Note: the PDK is modified. The flow below ran on ASAP7 with modified .lib files, in which the cells' delays, pin capacitances and power were randomly rescaled. The results are therefore not those of the original ASAP7. The other PDK files (.lef, .gds, wire RC) are unchanged.

$ cat config.mk
export PLATFORM = asap7
export DESIGN_NAME = map_wr_arbiter
export DESIGN_NICKNAME = d
export VERILOG_FILES = /design/src/rtl/map_pkg.sv /design/src/rtl/map_wr_arbiter_rr_arbiter.sv /design/src/rtl/map_wr_arbiter.sv
export SDC_FILE = /design/constraint.sdc
export NUM_CORES = 1
export LEC_CHECK = 0
export ABC_CLOCK_PERIOD_IN_PS = 1090
export BUFFER_PORTS_ARGS = -buffer_cell BUFx2_ASAP7_75t_R
export CAP_MARGIN = 15
export CORE_MARGIN = 1
export CORE_UTILIZATION = 33
export CORNER = TC
export DETAILED_ROUTE_END_ITERATION = 12
export GPL_TIMING_DRIVEN = 0
export PLACE_DENSITY = 0.54
export SKIP_CTS_REPAIR_TIMING = 1
export SLEW_MARGIN = 20
export SYNTH_ARGS = -nofsm -noshare
export SYNTH_HDL_FRONTEND = slang
export SYNTH_SLANG_ARGS = --single-unit
export TC_NLDM_LIB_FILES = /design/modified/asap7sc7p5t_AO_RVT_TT_nldm_211120.lib /design/modified/asap7sc7p5t_INVBUF_RVT_TT_nldm_220122.lib /design/modified/asap7sc7p5t_OA_RVT_TT_nldm_211120.lib /design/modified/asap7sc7p5t_SIMPLE_RVT_TT_nldm_211120.lib /design/modified/asap7sc7p5t_SEQ_RVT_TT_nldm_220123.lib
$ cat constraint.sdc
# times in ps, capacitances in fF
create_clock -name CLOCK_50 -period 1090 [get_ports CLOCK_50]
set_clock_uncertainty 15 [all_clocks]
set_input_delay 109 -clock CLOCK_50 [delete_from_list [all_inputs] [get_ports CLOCK_50]]
set_output_delay 109 -clock CLOCK_50 [all_outputs]
set_load 2 [all_outputs]
$ cat src/rtl/map_pkg.sv
// map_pkg: shared map geometry, tile codes and nibble addressing helper.
package map_pkg;

    localparam int MAP_ROWS = 30;
    localparam int MAP_COLS = 40;
    localparam int TILE_W   = 4;
    localparam int ROW_W    = 160;

    typedef enum logic [3:0] {
        EMPTY  = 4'h0,
        WALL   = 4'h1,
        PILL   = 4'h2,
        PACMAN = 4'h3,
        GHOST  = 4'h4,
        POWER  = 4'h5,
        DOOR   = 4'h6
    } tile_t;

    // Column 0 sits in the top nibble of the row, column 39 in the bottom one.
    function automatic int nibble_lsb(input logic [5:0] col);
        return ROW_W - 1 - TILE_W * int'(col) - (TILE_W - 1);
    endfunction

endpackage

$ cat src/rtl/map_wr_arbiter_rr_arbiter.sv
// rr_arbiter: pointer-based round-robin pick; first requester at or after ptr wins.
module rr_arbiter #(
    parameter int NREQ = 3
) (
    input  logic [NREQ-1:0]         req,
    input  logic [$clog2(NREQ)-1:0] ptr,
    output logic                    any,
    output logic [$clog2(NREQ)-1:0] idx,
    output logic [NREQ-1:0]         onehot
);

    localparam int IW = $clog2(NREQ);

    logic [IW-1:0] j;

    // Scan from the pointer with wrap-around and stop at the first active request.
    always_comb begin
        any    = 1'b0;
        idx    = '0;
        onehot = '0;
        j      = '0;
        for (int unsigned k = 0; k < NREQ; k++) begin
            j = IW'((32'(ptr) + k) % 32'(NREQ));
            if (!any && req[j]) begin
                any       = 1'b1;
                idx       = j;
                onehot[j] = 1'b1;
            end
        end
    end

endmodule

$ cat src/rtl/map_wr_arbiter.sv
// map_wr_arbiter: shares map RAM port B among tile-update requesters, one
// read-modify-write of a 160-bit row per grant.
// Optional: define MAP_WR_ARB_PREV_TILE_EN to report the overwritten tile on prev_tile.
module map_wr_arbiter
    import map_pkg::*;
#(
    parameter int NREQ     = 3,
    parameter int RD_LAT   = 1,
    parameter int MAP_COLS = map_pkg::MAP_COLS
) (
    input  logic                    CLOCK_50,
    input  logic                    reset,
    input  logic [NREQ-1:0]         req,
    input  logic [NREQ*5-1:0]       row_in,
    input  logic [NREQ*6-1:0]       col_in,
    input  logic [NREQ*4-1:0]       tile_in,
    output logic [NREQ-1:0]         done,
    output logic                    err,
    output logic                    busy,
    output logic [$clog2(NREQ)-1:0] grant_idx,
    output logic [4:0]              wraddr,
    output logic                    wren,
    output logic [ROW_W-1:0]        wrdata,
    input  logic [ROW_W-1:0]        redata,
    output logic [TILE_W-1:0]       prev_tile
);

    localparam int IW = $clog2(NREQ);

    localparam logic [1:0] S_IDLE = 2'd0;
    localparam logic [1:0] S_RD   = 2'd1;
    localparam logic [1:0] S_WR   = 2'd2;
    localparam logic [1:0] S_ACK  = 2'd3;

    logic [1:0]        state;
    logic [3:0]        rd_cnt;
    logic [IW-1:0]     ptr;
    logic [4:0]        row_q;
    logic [5:0]        col_q;
    logic [TILE_W-1:0] tile_q;
    logic [NREQ-1:0]   onehot_q;

    logic              arb_any;
    logic [IW-1:0]     arb_idx;
    logic [NREQ-1:0]   arb_onehot;

    logic [4:0]        row_arr  [NREQ];
    logic [5:0]        col_arr  [NREQ];
    logic [TILE_W-1:0] tile_arr [NREQ];

    logic              col_bad;
    int                lsb;
    logic [ROW_W-1:0]  new_row;

    for (genvar g = 0; g < NREQ; g++) begin : g_unpack
        assign row_arr[g]  = row_in[5*g +: 5];
        assign col_arr[g]  = col_in[6*g +: 6];
        assign tile_arr[g] = tile_in[4*g +: 4];
    end

    rr_arbiter #(
        .NREQ(NREQ)
    ) u_rr (
        .req    (req),
        .ptr    (ptr),
        .any    (arb_any),
        .idx    (arb_idx),
        .onehot (arb_onehot)
    );

    assign busy = (state != S_IDLE);

    // Splice the latched tile into the row just read back.
    always_comb begin
        col_bad = (32'(col_q) >= MAP_COLS);
        lsb     = nibble_lsb(col_q);
        new_row = (redata & ~(ROW_W'(4'hF) << lsb)) | (ROW_W'(tile_q) << lsb);
    end

`ifdef MAP_WR_ARB_PREV_TILE_EN
    logic [TILE_W-1:0] prev_q;
    assign prev_tile = prev_q;
`else
    assign prev_tile = 4'h0;
`endif

    // Grant / read / write / acknowledge sequencer; all outputs registered.
    always_ff @(posedge CLOCK_50 or posedge reset) begin
        if (reset) begin
            state     <= S_IDLE;
            rd_cnt    <= '0;
            ptr       <= '0;
            row_q     <= '0;
            col_q     <= '0;
            tile_q    <= '0;
            onehot_q  <= '0;
            grant_idx <= '0;
            wraddr    <= '0;
            wren      <= 1'b0;
            wrdata    <= '0;
            done      <= '0;
            err       <= 1'b0;
`ifdef MAP_WR_ARB_PREV_TILE_EN
            prev_q    <= '0;
`endif
        end else begin
            wren <= 1'b0;
            done <= '0;
            err  <= 1'b0;
            case (state)
                S_IDLE: begin
                    if (arb_any) begin
                        row_q     <= row_arr[arb_idx];
                        col_q     <= col_arr[arb_idx];
                        tile_q    <= tile_arr[arb_idx];
                        onehot_q  <= arb_onehot;
                        grant_idx <= arb_idx;
                        wraddr    <= row_arr[arb_idx];
                        rd_cnt    <= '0;
                        state     <= S_RD;
                    end
                end
                S_RD: begin
                    if (col_bad) begin
                        done  <= onehot_q;
                        err   <= 1'b1;
                        state <= S_ACK;
                    end else if (32'(rd_cnt) == RD_LAT) begin
                        // wrdata doubles as the row buffer: capture and modify in one step
                        wrdata <= new_row;
                        wren   <= 1'b1;
                        state  <= S_WR;
`ifdef MAP_WR_ARB_PREV_TILE_EN
                        prev_q <= 4'(redata >> lsb);
`endif
                    end else begin
                        rd_cnt <= rd_cnt + 4'd1;
                    end
                end
                S_WR: begin
                    done  <= onehot_q;
                    state <= S_ACK;
                end
                default: begin
                    ptr   <= (32'(grant_idx) == NREQ - 1) ? '0 : grant_idx + 1'b1;
                    state <= S_IDLE;
                end
            endcase
        end
    end

endmodule

$ cat asap7_excerpts/config.mk
# Some lines of asap7/config.mk
# A value set with ?= is a default, which the design's own settings replace.
export DONT_USE_CELLS          = *x1p*_ASAP7* *xp*_ASAP7*
export DONT_USE_CELLS          += SDF* ICG*
export IO_PLACER_H             ?= M4
export IO_PLACER_V             ?= M5
export PLACE_DENSITY ?= 0.60
export MIN_ROUTING_LAYER       ?= M2
export MIN_CLK_ROUTING_LAYER   ?= M4
export MAX_ROUTING_LAYER       ?= M7
$ cat asap7_excerpts/tech.lef
# Some lines of asap7/lef/asap7_tech_1x_201209.lef
LAYER M2
  TYPE ROUTING ;
  DIRECTION HORIZONTAL ;
  WIDTH 0.018 ;
  PITCH 0.045 0.036 ;
END M2
LAYER M3
  TYPE ROUTING ;
  DIRECTION VERTICAL ;
  PITCH 0.036 ;
  WIDTH 0.018 ;
END M3
LAYER M4
  TYPE ROUTING ;
  DIRECTION HORIZONTAL ;
  PITCH 0.048 ;
  WIDTH 0.024 ;
END M4
LAYER M5
  TYPE ROUTING ;
  DIRECTION VERTICAL ;
  PITCH 0.048 ;
  WIDTH 0.024 ;
END M5
LAYER M6
  TYPE ROUTING ;
  DIRECTION HORIZONTAL ;
  PITCH 0.064 ;
  WIDTH 0.032 ;
END M6
LAYER M7
  TYPE ROUTING ;
  DIRECTION VERTICAL ;
  PITCH 0.064 ;
  WIDTH 0.032 ;
  TYPE ROUTING ;
  DIRECTION VERTICAL ;
END M7
# Some lines of asap7/lef/asap7sc7p5t_28_R_1x_220121a.lef
SITE asap7sc7p5t
  CLASS CORE ;
  SIZE 0.054 BY 0.270 ;
END asap7sc7p5t
$ cat asap7_excerpts/setRC.tcl
# Some lines of asap7/setRC.tcl
# Resistance in kohm and capacitance in fF, per um of wire. Final timing uses extracted values instead.
set_layer_rc -layer M2 -resistance 4.62311E-02 -capacitance 1.84542E-01
set_layer_rc -layer M3 -resistance 3.63251E-02 -capacitance 1.53955E-01
set_layer_rc -layer M4 -resistance 2.03083E-02 -capacitance 1.89434E-01
set_layer_rc -layer M5 -resistance 1.93005E-02 -capacitance 1.71593E-01
set_layer_rc -layer M6 -resistance 1.18619E-02 -capacitance 1.76146E-01
set_layer_rc -layer M7 -resistance 1.25311E-02 -capacitance 1.47030E-01
set_wire_rc -signal -resistance 3.23151E-02 -capacitance 1.73323E-01
set_wire_rc -clock -resistance 5.13971E-02 -capacitance 1.44549E-01
$ cat asap7_excerpts/modified/cells.lib
/* Modified .lib (not the original ASAP7 values) */
/* An excerpt, not the whole library; the values are the modified ones that the flow read. It holds,
   for a selection of cell families, the type with the most instances after synthesis (run 1). Some
   cells of the worst setup path after layout (run 1) are included. Some of that path's arcs have
   their delay table, with only the index points near the path's slews and loads. Of an arc's
   conditions, only those that set its delay on the path are kept. The other tables are samples, cut
   to their first index points. Units and nominal conditions, the same in each file, are given once.
   Other cells, attributes and tables are omitted. */
/* /design/modified/asap7sc7p5t_AO_RVT_TT_nldm_211120.lib (modified) */
library (asap7sc7p5t_AO_RVT_TT_nldm_211120) {
  delay_model : table_lookup;
  capacitive_load_unit (1,ff);
  leakage_power_unit : "1pW";
  time_unit : "1ps";
  voltage_unit : "1V";
  input_threshold_pct_fall : 50;
  input_threshold_pct_rise : 50;
  nom_voltage : 0.7;
  output_threshold_pct_fall : 50;
  output_threshold_pct_rise : 50;
  slew_lower_threshold_pct_fall : 10;
  slew_lower_threshold_pct_rise : 10;
  slew_upper_threshold_pct_fall : 90;
  slew_upper_threshold_pct_rise : 90;
  lu_table_template (delay_template_7x7_x1) {
    variable_1 : input_net_transition;
    variable_2 : total_output_net_capacitance;
  }
  power_lut_template (power_template_7x7_x1) {
    variable_1 : input_transition_time;
    variable_2 : total_output_net_capacitance;
  }
  cell (AOI21x1_ASAP7_75t_R) {
    area : 0.11664;
    leakage_power () {
      value : 219.639;
    }
    pin (Y) {
      direction : output;
      function : "(!A1 * !B) + (!A2 * !B)";
      timing () {
        related_pin : "B";
        timing_sense : negative_unate;
        timing_type : combinational;
        when : "(A1 * !A2)";
        cell_rise (delay_template_7x7_x1) {
          index_1 ("5, 10, 20");
          index_2 ("0.72, 1.44, 2.88");
          values ( \
            "9.35125, 11.9844, 17.1472", \
            "10.6962, 13.3772, 18.5747", \
            "13.5413, 16.31, 21.448" \
          );
        }
      }
      internal_power () {
        related_pin : "B";
        when : "(!A1 * !A2)";
        rise_power (power_template_7x7_x1) {
          index_1 ("5, 10");
          index_2 ("0.36, 0.72");
          values ( \
            "0.17756, 0.180323", \
            "0.173538, 0.176975" \
          );
        }
      }
    }
    pin (A1) {
      direction : input;
      capacitance : 1.04577;
    }
    pin (A2) {
      direction : input;
      capacitance : 0.905492;
    }
    pin (B) {
      direction : input;
      capacitance : 1.06631;
    }
  }
}
/* /design/modified/asap7sc7p5t_INVBUF_RVT_TT_nldm_220122.lib (modified) */
library (asap7sc7p5t_INVBUF_RVT_TT_nldm_211120) {
  lu_table_template (delay_template_7x7_x1) {
    variable_1 : input_net_transition;
    variable_2 : total_output_net_capacitance;
  }
  cell (BUFx2_ASAP7_75t_R) {
    area : 0.0729;
    leakage_power () {
      value : 196.453;
    }
    pin (Y) {
      direction : output;
      function : "A";
    }
    pin (A) {
      direction : input;
      capacitance : 0.45948;
    }
  }
  cell (BUFx3_ASAP7_75t_R) {
    area : 0.08748;
    pin (Y) {
      direction : output;
      function : "A";
      timing () {
        related_pin : "A";
        timing_sense : positive_unate;
        timing_type : combinational;
        cell_fall (delay_template_7x7_x1) {
          index_1 ("10, 20");
          index_2 ("5.76, 11.52");
          values ( \
            "23.3507, 29.7564", \
            "26.8539, 33.0971" \
          );
        }
      }
    }
    pin (A) {
      direction : input;
      capacitance : 0.541447;
    }
  }
  cell (INVx1_ASAP7_75t_R) {
    area : 0.04374;
    leakage_power () {
      value : 128.409;
    }
    pin (Y) {
      direction : output;
      function : "!A";
    }
    pin (A) {
      direction : input;
      capacitance : 0.60133;
    }
  }
  cell (INVx2_ASAP7_75t_R) {
    area : 0.05832;
    pin (Y) {
      direction : output;
      function : "!A";
      timing () {
        related_pin : "A";
        timing_sense : negative_unate;
        timing_type : combinational;
        cell_fall (delay_template_7x7_x1) {
          index_1 ("80, 160");
          index_2 ("5.76, 11.52, 23.04");
          values ( \
            "31.9877, 45.8346, 66.5446", \
            "42.5399, 61.5315, 89.8758" \
          );
        }
      }
    }
    pin (A) {
      direction : input;
      capacitance : 1.15703;
    }
  }
}
/* /design/modified/asap7sc7p5t_OA_RVT_TT_nldm_211120.lib (modified) */
library (asap7sc7p5t_OA_RVT_TT_nldm_211120) {
  lu_table_template (delay_template_7x7_x1) {
    variable_1 : input_net_transition;
    variable_2 : total_output_net_capacitance;
  }
  power_lut_template (power_template_7x7_x1) {
    variable_1 : input_transition_time;
    variable_2 : total_output_net_capacitance;
  }
  cell (OA211x2_ASAP7_75t_R) {
    area : 0.11664;
    leakage_power () {
      value : 280.449;
    }
    pin (Y) {
      direction : output;
      function : "(A1 * B * C) + (A2 * B * C)";
      timing () {
        related_pin : "C";
        timing_sense : positive_unate;
        timing_type : combinational;
        when : "(A1 * A2 * B)";
        cell_fall (delay_template_7x7_x1) {
          index_1 ("5, 10, 20, 40");
          index_2 ("1.44, 2.88, 5.76");
          values ( \
            "41.8166, 46.3986, 53.6927", \
            "43.6721, 48.2808, 55.5581", \
            "47.5775, 52.1813, 59.4248", \
            "56.2446, 60.8416, 68.1295" \
          );
        }
      }
      internal_power () {
        related_pin : "C";
        when : "(!A1 * A2 * B)";
        rise_power (power_template_7x7_x1) {
          index_1 ("5, 10");
          index_2 ("1.44, 2.88");
          values ( \
            "0.184276, 0.190328", \
            "0.182345, 0.188535" \
          );
        }
      }
    }
    pin (A1) {
      direction : input;
      capacitance : 0.405116;
    }
    pin (A2) {
      direction : input;
      capacitance : 0.429034;
    }
    pin (B) {
      direction : input;
      capacitance : 0.326864;
    }
    pin (C) {
      direction : input;
      capacitance : 0.335697;
    }
  }
}
/* /design/modified/asap7sc7p5t_SIMPLE_RVT_TT_nldm_211120.lib (modified) */
library (asap7sc7p5t_SIMPLE_RVT_TT_nldm_211120) {
  lu_table_template (delay_template_7x7_x1) {
    variable_1 : input_net_transition;
    variable_2 : total_output_net_capacitance;
  }
  cell (AND2x2_ASAP7_75t_R) {
    area : 0.08748;
    leakage_power () {
      value : 199.215;
    }
    pin (Y) {
      direction : output;
      function : "(A * B)";
      timing () {
        related_pin : "A";
        timing_sense : positive_unate;
        timing_type : combinational;
        cell_rise (delay_template_7x7_x1) {
          index_1 ("5, 10, 20");
          index_2 ("1.44, 2.88");
          values ( \
            "28.0589, 33.2329", \
            "29.8079, 34.9664", \
            "33.1414, 38.291" \
          );
        }
      }
    }
    pin (A) {
      direction : input;
      capacitance : 0.343161;
    }
    pin (B) {
      direction : input;
      capacitance : 0.373689;
    }
  }
  cell (NAND2x1_ASAP7_75t_R) {
    area : 0.08748;
    leakage_power () {
      value : 221.702;
    }
    pin (Y) {
      direction : output;
      function : "(!A) + (!B)";
    }
    pin (A) {
      direction : input;
      capacitance : 0.940674;
    }
    pin (B) {
      direction : input;
      capacitance : 0.940814;
    }
  }
  cell (NAND3x2_ASAP7_75t_R) {
    area : 0.2916;
    pin (Y) {
      direction : output;
      function : "(!A) + (!B) + (!C)";
      timing () {
        related_pin : "C";
        timing_sense : negative_unate;
        timing_type : combinational;
        cell_rise (delay_template_7x7_x1) {
          index_1 ("20, 40, 80");
          index_2 ("5.76, 11.52");
          values ( \
            "45.1842, 63.4898", \
            "56.9595, 75.3561", \
            "77.8849, 98.8201" \
          );
        }
      }
    }
    pin (A) {
      direction : input;
      capacitance : 2.51165;
    }
    pin (B) {
      direction : input;
      capacitance : 2.45515;
    }
    pin (C) {
      direction : input;
      capacitance : 2.26544;
    }
  }
  cell (NOR2x1_ASAP7_75t_R) {
    area : 0.08748;
    leakage_power () {
      value : 170.691;
    }
    pin (Y) {
      direction : output;
      function : "(!A * !B)";
      timing () {
        related_pin : "A";
        timing_sense : negative_unate;
        timing_type : combinational;
        cell_rise (delay_template_7x7_x1) {
          index_1 ("5, 10");
          index_2 ("0.72, 1.44");
          values ( \
            "8.83134, 11.501", \
            "10.2621, 12.9529" \
          );
        }
      }
    }
    pin (A) {
      direction : input;
      capacitance : 0.730993;
    }
    pin (B) {
      direction : input;
      capacitance : 0.742541;
    }
  }
  cell (OR4x1_ASAP7_75t_R) {
    area : 0.10206;
    leakage_power () {
      value : 186.536;
    }
    pin (Y) {
      direction : output;
      function : "(A) + (B) + (C) + (D)";
      timing () {
        related_pin : "A";
        timing_sense : positive_unate;
        timing_type : combinational;
        cell_rise (delay_template_7x7_x1) {
          index_1 ("5, 10");
          index_2 ("0.72, 1.44");
          values ( \
            "12.5517, 15.4028", \
            "14.128, 16.9656" \
          );
        }
      }
    }
    pin (A) {
      direction : input;
      capacitance : 0.500787;
    }
    pin (B) {
      direction : input;
      capacitance : 0.463558;
    }
    pin (C) {
      direction : input;
      capacitance : 0.460133;
    }
    pin (D) {
      direction : input;
      capacitance : 0.476475;
    }
  }
  cell (TIEHIx1_ASAP7_75t_R) {
    area : 0.04374;
    leakage_power () {
      value : 1.45554;
    }
    pin (H) {
      direction : output;
      function : "1";
    }
  }
}
/* /design/modified/asap7sc7p5t_SEQ_RVT_TT_nldm_220123.lib (modified) */
library (asap7sc7p5t_SEQ_RVT_TT_nldm_220123) {
  lu_table_template (delay_template_7x7) {
    variable_1 : input_net_transition;
    variable_2 : total_output_net_capacitance;
  }
  power_lut_template (passive_power_template_7x1) {
    variable_1 : input_transition_time;
  }
  cell (DFFASRHQNx1_ASAP7_75t_R) {
    area : 0.37908;
    leakage_power () {
      value : 375.122;
    }
    pin (QN) {
      direction : output;
      function : "IQN";
      timing () {
        related_pin : "CLK";
        timing_sense : non_unate;
        timing_type : rising_edge;
        cell_fall (delay_template_7x7) {
          index_1 ("10, 20");
          index_2 ("1.44, 2.88, 5.76, 11.52");
          values ( \
            "71.2309, 82.045, 98.0257, 123.753", \
            "75.2281, 86.0444, 102.028, 127.757" \
          );
        }
      }
    }
    pin (CLK) {
      direction : input;
      capacitance : 0.425867;
      internal_power () {
        when : "(!D * !RESETN * !SETN * !QN)";
        rise_power (passive_power_template_7x1) {
          index_1 ("5, 10");
          values ( \
            "0.18424, 0.182235" \
          );
        }
      }
    }
    pin (D) {
      direction : input;
      capacitance : 0.516745;
    }
    pin (RESETN) {
      direction : input;
      capacitance : 0.680607;
    }
    pin (SETN) {
      direction : input;
      capacitance : 0.993094;
    }
    ff (IQN,IQNN) {
      clear : "!SETN";
      clocked_on : "CLK";
      next_state : "!D";
      preset : "!RESETN";
    }
  }
}
(results with the modified .lib)
## Use of the excerpt's cells after synthesis (run 1)

Instances and area:

| library cell | number | area (um^2) |
|---|---|---|
| INVx1 | 212 | 9.273 |
| DFFASRHQNx1 | 191 | 72.404 |
| OA211x2 | 128 | 14.930 |
| AOI21x1 | 127 | 14.813 |
| NAND2x1 | 121 | 10.585 |
| BUFx2 | 95 | 6.926 |
| AND2x2 | 44 | 3.849 |
| OR4x1 | 25 | 2.552 |
| NOR2x1 | 18 | 1.575 |
| BUFx3 | 6 | 0.525 |
| INVx2 | 2 | 0.117 |
| NAND3x2 | 1 | 0.292 |
| TIEHIx1 | 1 | 0.044 |
| types not in the excerpt (16) | 184 | 20.485 |
| total | 1155 | 158.368 |

## Cell delays on the worst setup path of the routed design (run 1)

With extracted wires. A load is pins plus wire; the timer also models wire resistance, so a delay can differ from the table's value at that load.

- Kind: register -> register
- Clock arrival at the launching flip-flop: 74.7 ps

Arcs:

| library cell | pins | edges | wire delay to the input (ps) | slew at the input (ps) | fanout | load capacitance (fF) | arc delay (ps) | output arrival (ps) |
|---|---|---|---|---|---|---|---|---|
| DFFASRHQNx1 | CLK -> QN | rise -> fall | 0.0 | 12.8 | 6 | 4.87 | 94.0 | 168.7 |
| AO21x1 | B -> Y | fall -> fall | 0.1 | 63.8 | 8 | 7.49 | 50.4 | 219.3 |
| NAND3x2 | C -> Y | fall -> rise | 2.3 | 54.2 | 9 | 7.99 | 71.2 | 292.8 |
| INVx2 | A -> Y | rise -> fall | 2.1 | 86.8 | 7 | 7.19 | 35.5 | 330.5 |
| BUFx6f | A -> Y | fall -> fall | 0.4 | 45.3 | 10 | 9.23 | 30.9 | 361.8 |
| BUFx3 | A -> Y | fall -> fall | 1.7 | 18.0 | 10 | 6.24 | 25.9 | 389.3 |
| OA211x2 | C -> Y | fall -> fall | 2.0 | 20.0 | 1 | 1.09 | 46.5 | 437.8 |
| AOI21x1 | B -> Y | fall -> rise | 0.0 | 15.9 | 1 | 0.87 | 12.9 | 450.8 |

- Arrival time: 450.9 ps
- Data required time: 1124.1 ps
- Path slack: 673.3 ps

(results with the modified .lib)
==> results_tabular.tex, run 1 <==
\begin{tabular}{lr}
\hline
Metric & Value \\
\hline
\multicolumn{2}{l}{\textbf{Status}} \\
Result of the run & complete, no violations \\
\multicolumn{2}{l}{\textbf{Floorplanning}} \\
Die footprint & $\sim$570 sq um \\
Starting density of the core & 0.335 \\
Vertical die dimension & between 20 and 25 microns \\
Site Rows & 80 \\
Chip width & roughly 24 microns \\
Count of boundary I/O pins & $\sim$390 \\
Total core area & between 400 and 500 sq um \\
\multicolumn{2}{l}{\textbf{Detailed routing}} \\
Number of DRC markers after the initial detailed-route iteration & around 420 \\
Wirelength, routed & 5300 microns \\
Remaining DRCs & 0 \\
Number of nets with antenna violations after routing & 0 \\
Number of detailed-routing iterations run before antenna repair & 4 \\
Post-DR wirelength/cell & between 2 and 3 microns \\
Vias after detailed routing & about 14000 \\
Vias per inst & 7.11 \\
\multicolumn{2}{l}{\textbf{Cells and area}} \\
\# fillers & about 2600 \\
Net total in the final layout & slightly below 2000 \\
Fraction of layout instances using a drive strength above 1 & 0.422 \\
Most common cell after layout, fill and taps aside & BUFx2\_ASAP7\_75t\_R \\
Number of diodes added for antenna fixing & 0 \\
Most frequent cells in the layout & BUFx2\_ASAP7\_75t\_R, INVx1\_ASAP7\_75t\_R, DFFASRHQNx1\_ASAP7\_75t\_R, TIEHIx1\_ASAP7\_75t\_R, OA211x2\_ASAP7\_75t\_R \\
Area growth syn-to-layout & 31.8\% \\
\multicolumn{2}{l}{\textbf{Critical path}} \\
Worst reg-to-reg setup slack & approximately 670 ps \\
Slowest cell on the critical path & DFFASRHQNx1\_ASAP7\_75t\_R \\
Arrival time at the worst endpoint & $\sim$450 ps \\
Family with the most delay on the worst path & compound AO/OA/AOI/OAI gates \\
Ordered list of cells on the worst path & AO21x1 > NAND3x2 > INVx2 > BUFx6f > BUFx3 > OA211x2 > AOI21x1 \\
Launching point of the worst reg2reg path & col\_q[5] \\
Count of cells along the worst register-to-register path & 7 \\
Type of the setup path with the least slack & reg2reg \\
Worst Path Buf+Inv & 3 \\
Worst reg2reg path endpoint & wrdata[60] \\
CP Data Required Time & 1124 ps \\
Number of cells on the critical path & 7 \\
Nature of the critical path startpoint & register \\
Peak fanout along the critical path & 10 \\
Maximum single-stage delay on the critical path & 94 ps \\
CP endpoint kind & register \\
\multicolumn{2}{l}{\textbf{STA}} \\
Headroom to the max-slew limit & 0.636 \\
Slew Limit Fails & 0 \\
Setup violators final & 0 \\
Final hold violation count & 0 \\
Max Freq & between 2000 and 2500 MHz \\
TNS Setup & 0 ps \\
Final critical-path required period & 417 ps \\
Tcrit/Tclk final & 0.382 \\
Worst Tran Pin Value & 116 ps \\
Worst hold slack & approximately 21 ps \\
Unrepaired setup endpoints after global routing & false \\
\multicolumn{2}{l}{\textbf{Power}} \\
Worst IR Drop VDD & 0.00216 V \\
Power Dens Cells & approximately 4700 mW/mm\^{}2 \\
Reported leakage power & about 0.25 uW \\
\multicolumn{2}{l}{\textbf{Yosys}} \\
Dominant cell type by area after synthesis & DFFASRHQNx1\_ASAP7\_75t\_R \\
Synth top area cells & DFFASRHQNx1\_ASAP7\_75t\_R, OA211x2\_ASAP7\_75t\_R, AOI21x1\_ASAP7\_75t\_R \\
Area share of the leading cell type in the synthesized netlist & 0.457 \\
Post-synthesis sequential element count & around 190 \\
Number of instances in the synthesized netlist & about 1200 \\
Synthesis warning total & 1 \\
Count of cell types in the netlist & 29 \\
Seq/Total Area, Yosys & 0.457 \\
Mean area per synthesized cell & 0.137 sq um \\
Synthesized cell area & 158 sq um \\
\multicolumn{2}{l}{\textbf{Clock network}} \\
TritonCTS clock tree & done \\
Clock sinks & approximately 190 \\
Largest buffer count on any clock path & 2 \\
Clock latency at the later pin of the worst-skew pair & between 70 and 80 ps \\
Clock H-tree levels & 4 \\
Inserted Clock Buffers & 17 \\
Clock-pin transition on the worst setup and hold timing paths & about 13 ps \\
CTS root buffer & BUFx8\_ASAP7\_75t\_R \\
\multicolumn{2}{l}{\textbf{Global routing}} \\
Vias in the first global route & $\sim$12000 \\
Global route overflow & 0 \\
Largest net degree at the start of global routing & 47 \\
Total global-route track usage & 0.111 \\
Global-route wire length before repair & between 7000 and 8000 microns \\
\multicolumn{2}{l}{\textbf{Place}} \\
Number of buffer cells added on primary ports & $\sim$380 \\
Sum of net half-perimeters after detailed placement & 4200 microns \\
RD Place Congestion & 0.561 \\
\multicolumn{2}{l}{\textbf{Hold path}} \\
Worst hold path class & in2async \\
\multicolumn{2}{l}{\textbf{Job}} \\
Total of max-cap violations & 0 \\
\hline
\end{tabular}
==> area by class of cell <==
type,instances,area [sq um],share of cell area
sequential,191,72.4,0.347
buffer,104,7.89,0.0378
multi-input combinational,644,68.6,0.329
clock inverter,4,0.306,0.00147
clock buffer,28,7.74,0.0371
tie,195,8.53,0.0409
inverter,214,9.43,0.0452
tap,160,4.67,0.0224
timing repair buffer,386,29.1,0.140
==> through the flow <==
step | total power (uW) | area, sq um | utilization | setup slack (ps) | std cells
global placement | 806 | 199 | 0.422 | 297 | 1890
floorplan | 651 | 167 | - | 503 | 1348
CTS | 980 | 209 | 0.442 | 684 | 1926
detailed placement | 809 | 201 | 0.425 | 681 | 1894
finish | 974 | 209 | 0.442 | 673 | 1926
global route | 1020 | 209 | 0.442 | 665 | 1926
==> metal layers <==
| layer | global-route usage | wire, microns | up-vias |
|---|---|---|---|
| M1 | - | - | 4902 |
| M2 | 0.254 | 2010 | 7485 |
| M3 | 0.205 | 2360 | 1036 |
| M4 | 0.0505 | 620 | 265 |
| M5 | 0.0415 | 312 | 2 |
| M6 | 0 | 0 | 0 |
| M7 | 0 | 0 | - |
==> how the worst max path moves through the flow <==
stage | to | start | slack [ps]
finish | wrdata[60] | col_q[5] | 673
global route | wrdata[60] | col_q[5] | 665
CTS | wrdata[60] | col_q[5] | 684
detailed placement | wrdata[58] | col_q[5] | 681
global placement | done[1] | reset | 297
floorplan | col_q[0] | reset | 503
==> state kept, by name, indices dropped and copies added (netlist names) <==
| name | cells |
|---|---|
| wrdata | 160 |
| col_q | 6 |
| wraddr | 5 |
| rd_cnt | 4 |
| tile_q | 4 |
| done | 3 |
| grant_idx | 2 |
| ptr | 2 |
| state | 2 |
| err | 1 |
| onehot_q | 1 |
| wren | 1 |
==> synth_stat cells <==
| cell | number |
|---|---|
| BUFx6f_ASAP7_75t_R | 3 |
| NAND2x1_ASAP7_75t_R | 121 |
| AO32x1_ASAP7_75t_R | 3 |
| AND4x2_ASAP7_75t_R | 1 |
| BUFx3_ASAP7_75t_R | 6 |
| AO221x1_ASAP7_75t_R | 46 |
| AO22x1_ASAP7_75t_R | 2 |
| OAI21x1_ASAP7_75t_R | 7 |
| OA21x2_ASAP7_75t_R | 39 |
| AND3x1_ASAP7_75t_R | 13 |
| NAND3x2_ASAP7_75t_R | 1 |
| OR4x1_ASAP7_75t_R | 25 |
| TIELOx1_ASAP7_75t_R | 1 |
| INVx1_ASAP7_75t_R | 212 |
| OR2x2_ASAP7_75t_R | 7 |
| OR5x1_ASAP7_75t_R | 16 |
| DFFASRHQNx1_ASAP7_75t_R | 191 |
| TIEHIx1_ASAP7_75t_R | 1 |
| INVx2_ASAP7_75t_R | 2 |
| AOI21x1_ASAP7_75t_R | 127 |
| AO21x1_ASAP7_75t_R | 21 |
| AND4x1_ASAP7_75t_R | 1 |
| AND2x2_ASAP7_75t_R | 44 |
| NOR2x1_ASAP7_75t_R | 18 |
| OA22x2_ASAP7_75t_R | 1 |
| OA211x2_ASAP7_75t_R | 128 |
| BUFx2_ASAP7_75t_R | 95 |
| AND5x1_ASAP7_75t_R | 2 |
| OR3x1_ASAP7_75t_R | 21 |
==> kinds of logic (layout without fill, tap and decap cells) <==
group,Yosys count,after routing,synth area share
compound gates,374,374,0.277
buf+inv,318,736,0.109
simple gates,270,270,0.156
flops,191,191,0.457
other cells,2,195,0.000552
==> power by group <==
group | total [uW] | switching (uW) | internal [uW]
Combinational | 494 | 315 | 178
Sequential | 310 | 64.4 | 245
Clock | 170 | 81.2 | 89.0
Total | 974 | 461 | 512
Note: power is estimated with default switching activity, not from simulation.
==> run 2: changes to the inputs <==
- ABC_AREA: not set -> 1
- ABC_CLOCK_PERIOD_IN_PS: 1090 -> 380
- PLACE_DENSITY: 0.54 -> 0.55
- clock period: 1090 -> 380 ps (I/O delays scaled with it)
(results with the modified .lib)
==> run 2 against run 1 <==
  * The run now ends with hold timing unresolved
  * Wire length is 18% higher
  * Sequential cell count stayed put
  * Die area is 9.0% higher
  * Setup slack lost 660 ps
  * Clock-buffer cell count fell by 5
  * Non-clock buffer count increased by 417
  * Critical endpoint is now wrdata[76]
  * Largest power group unchanged
==> results_tabular.tex, run 2 <==
\begin{tabular}{lr}
\hline
Metric & Value \\
\hline
\multicolumn{2}{l}{\textbf{Critical path}} \\
Nature of the critical path startpoint & register \\
Worst reg2reg path endpoint & wrdata[76] \\
CP endpoint kind & register \\
CP Data Required Time & a little over 400 ps \\
Launching point of the worst reg2reg path & col\_q[4] \\
Worst reg-to-reg setup slack & around 8.5 ps \\
Peak fanout along the critical path & 10 \\
Type of the setup path with the least slack & reg2reg \\
Arrival time at the worst endpoint & $\sim$400 ps \\
Count of cells along the worst register-to-register path & 9 \\
\multicolumn{2}{l}{\textbf{Power}} \\
Reported leakage power & roughly 0.31 uW \\
Switching power of the nets & around 1800 uW \\
Clk network pwr share & 0.142 \\
Switching Fraction & 0.526 \\
Sequential Power Share & 0.249 \\
Worst IR Drop VDD & roughly 0.0035 V \\
Proportion of power drawn by combinational gates & 0.609 \\
Power Dens Cells & 13300 mW/mm\^{}2 \\
Internal power component & roughly 1600 uW \\
Design Power & about 3400 uW \\
\multicolumn{2}{l}{\textbf{Floorplanning}} \\
Chip width & about 25 microns \\
Total core area & 519 sq um \\
Count of boundary I/O pins & a little under 400 \\
Site Rows & 84 \\
Starting density of the core & 0.335 \\
Vertical die dimension & 25.0 microns \\
Die footprint & 623 sq um \\
\multicolumn{2}{l}{\textbf{STA}} \\
Final hold violation count & 33 \\
Worst hold slack & -30.6 ps \\
Slew Limit Fails & 0 \\
Setup violators final & 0 \\
Setup slack of the critical path after layout & between 8 and 9 ps \\
Headroom to the max-slew limit & 0.376 \\
Worst Tran Pin Value & approximately 200 ps \\
Final critical-path required period & 372 ps \\
Max Freq & between 2000 and 3000 MHz \\
Tcrit/Tclk final & 0.978 \\
\multicolumn{2}{l}{\textbf{Detailed routing}} \\
Number of DRC markers after the initial detailed-route iteration & between 200 and 250 \\
Number of detailed-routing iterations run before antenna repair & 4 \\
Vias per inst & 6.53 \\
Remaining DRCs & 0 \\
Post-DR wirelength/cell & about 2.5 microns \\
Wirelength, routed & $\sim$6300 microns \\
Number of nets with antenna violations after routing & 0 \\
Vias after detailed routing & around 17000 \\
\multicolumn{2}{l}{\textbf{Yosys}} \\
Post-synthesis sequential element count & roughly 190 \\
Count of cell types in the netlist & 41 \\
Synth async-reset ratio & 1.00 \\
Post-synth top cells & INVx1\_ASAP7\_75t\_R, DFFASRHQNx1\_ASAP7\_75t\_R, NOR2x1\_ASAP7\_75t\_R \\
Seq/Total Area, Yosys & 0.416 \\
Synthesis warning total & 1 \\
Mean area per synthesized cell & around 0.13 sq um \\
Number of instances in the synthesized netlist & 1310 \\
Library cell with the highest instance count after synthesis & INVx1\_ASAP7\_75t\_R \\
Dominant cell type by area after synthesis & DFFASRHQNx1\_ASAP7\_75t\_R \\
Area share of the leading cell type in the synthesized netlist & 0.416 \\
Top flip-flop cell by instance count after synthesis & DFFASRHQNx1\_ASAP7\_75t\_R \\
Synth top area cells & DFFASRHQNx1\_ASAP7\_75t\_R, AOI21x1\_ASAP7\_75t\_R, AOI22x1\_ASAP7\_75t\_R \\
Synthesized cell area & roughly 170 sq um \\
\multicolumn{2}{l}{\textbf{Hold path}} \\
Startpoint of the worst hold path & tile\_in[3] \\
Worst hold path class & in2reg \\
Endpoint, Worst Hold & tile\_q[3] \\
Hold path cells & 3 \\
\multicolumn{2}{l}{\textbf{Job}} \\
Total of max-cap violations & 0 \\
\multicolumn{2}{l}{\textbf{Status}} \\
Violations in the final reports & hold timing \\
Result of the run & finished, violations left \\
\multicolumn{2}{l}{\textbf{Cells and area}} \\
Number of diodes added for antenna fixing & 0 \\
Layout Cells excl Fill & 2529 \\
\# fillers & between 2000 and 3000 \\
Registers with the highest flip-flop counts & wrdata: 160 flops, col\_q: 6 flops, wraddr: 5 flops \\
Core utilization of the finished layout & 0.496 \\
Number of flip-flops under the largest register name & between 150 and 200 \\
Area growth syn-to-layout & 47.9\% \\
Most common cell after layout, fill and taps aside & BUFx2\_ASAP7\_75t\_R \\
Most frequent cells in the layout & BUFx2\_ASAP7\_75t\_R, INVx1\_ASAP7\_75t\_R, DFFASRHQNx1\_ASAP7\_75t\_R, TIEHIx1\_ASAP7\_75t\_R, NOR2x1\_ASAP7\_75t\_R \\
Net total in the final layout & between 2000 and 3000 \\
Fraction of layout instances using a drive strength above 1 & 0.449 \\
Register bank with the most flops & wrdata \\
\multicolumn{2}{l}{\textbf{Global routing}} \\
Global-route wire length before repair & approximately 8400 microns \\
Vias in the first global route & about 13000 \\
Global route overflow & 0 \\
Most crowded layer after global routing & M2 \\
M2 Use GR & 0.266 \\
Largest net degree at the start of global routing & 76 \\
Total global-route track usage & 0.115 \\
M4 track demand over resource in global routing & 0.0422 \\
Global routing usage on M3 & 0.217 \\
\multicolumn{2}{l}{\textbf{Place}} \\
Number of buffer cells added on primary ports & between 300 and 400 \\
Sum of net half-perimeters after detailed placement & between 4000 and 5000 microns \\
Number of placed instances, taps included & 2055 \\
Pre-CTS worst setup slack & -77.0 ps \\
RD Place Congestion & 0.573 \\
\multicolumn{2}{l}{\textbf{Clock network}} \\
TritonCTS clock tree & done \\
Clock H-tree levels & 4 \\
Clock latency at the later pin of the worst-skew pair & 75 ps \\
Clock sinks & between 150 and 200 \\
Clock-pin transition on the worst setup and hold timing paths & 13 ps \\
CTS root buffer & BUFx8\_ASAP7\_75t\_R \\
Inserted Clock Buffers & 17 \\
Largest buffer count on any clock path & 2 \\
\hline
\end{tabular}
-- run 2: cell count changes after synthesis, sizes merged, moves of 14 or more --
cell   change
OAI21     +53
AOI22     +94
AND3      +33
BUF       -23
INV       +72
OR4       -25
OA21      +14
OA211    -128
AOI21     +16
NAND2     -51
NOR2     +147
AND2      -36
AO221     -46
AO21      +45
-- run 2: logic make-up (layout without fill, tap and decap cells) --
family	Yosys count	in the layout	share of synthesized area
and+or+nand+nor	311	311	0.163
AOI/OAI and AO/OA	437	437	0.298
buffers and inverters	367	1225	0.120
xor gates and xnor gates	2	2	0.00184
other	2	195	0.000503
DFF	191	191	0.416
-- run 2: worst max-delay path by stage --
stage	startpoint	to	slack, ps	cells after the start
2_1_floorplan	ptr[1]	col_q[0]	18	11
3_3_place_gp	col_q[4]	wrdata[22]	-74	12
3_5_place_dp	col_q[4]	wrdata[23]	-77	12
4_1_cts	col_q[4]	wrdata[21]	-77	12
5_1_grt	col_q[4]	wrdata[18]	-0.3	11
6_report	col_q[4]	wrdata[76]	8	9
-- run 2: area by class of cell --
class,count,area [sq um],area share
multi-input combinational,750,81.1,0.315
tap,168,4.90,0.0190
timing repair buffer,826,61.1,0.237
clock inverter,9,0.744,0.00289
clock buffer,23,6.97,0.0271
tie,195,8.53,0.0331
inverter,286,13.5,0.0525
sequential,191,72.4,0.281
buffer,81,8.08,0.0314
-- run 2: stage by stage --
step / instance area [sq um] / TNS (ps) / hold slack [ps]
after floorplan: 182 / 0 / 23.0
after global placement: 215 / -8124 / 41.2
after detailed placement: 216 / -6643 / 36.4
after CTS: 224 / -7192 / -48.7
after global routing: 257 / -0.332 / -34.5
final: 257 / 0 / -30.6
-- run 2: power groups by stage --
stage | combinational (uW) | clock (uW) | sequential [uW]
after floorplan | 1410 | 0 | 845
after global placement | 1920 | 0 | 871
after detailed placement | 1930 | 0 | 869
after CTS | 1940 | 494 | 864
after global routing | 2200 | 512 | 865
final | 2080 | 484 | 850
-- run 2: critical path: stages, from the launching register on --
cell and delay, ps:
DFFASRHQNx1_ASAP7_75t_R 64, BUFx3_ASAP7_75t_R 26, INVx4_ASAP7_75t_R 14, OA21x2_ASAP7_75t_R 39
NOR2x2_ASAP7_75t_R 21, BUFx2_ASAP7_75t_R 34, AND2x2_ASAP7_75t_R 61, INVx1_ASAP7_75t_R 31
OAI21x1_ASAP7_75t_R 18, AOI22x1_ASAP7_75t_R 15
-- run 2: metal layers --
metal	vias up	wire length, microns
M6	0	0
M1	6079	-
M7	-	0
M4	273	612
M3	1095	2980
M5	2	288
M2	9077	2370
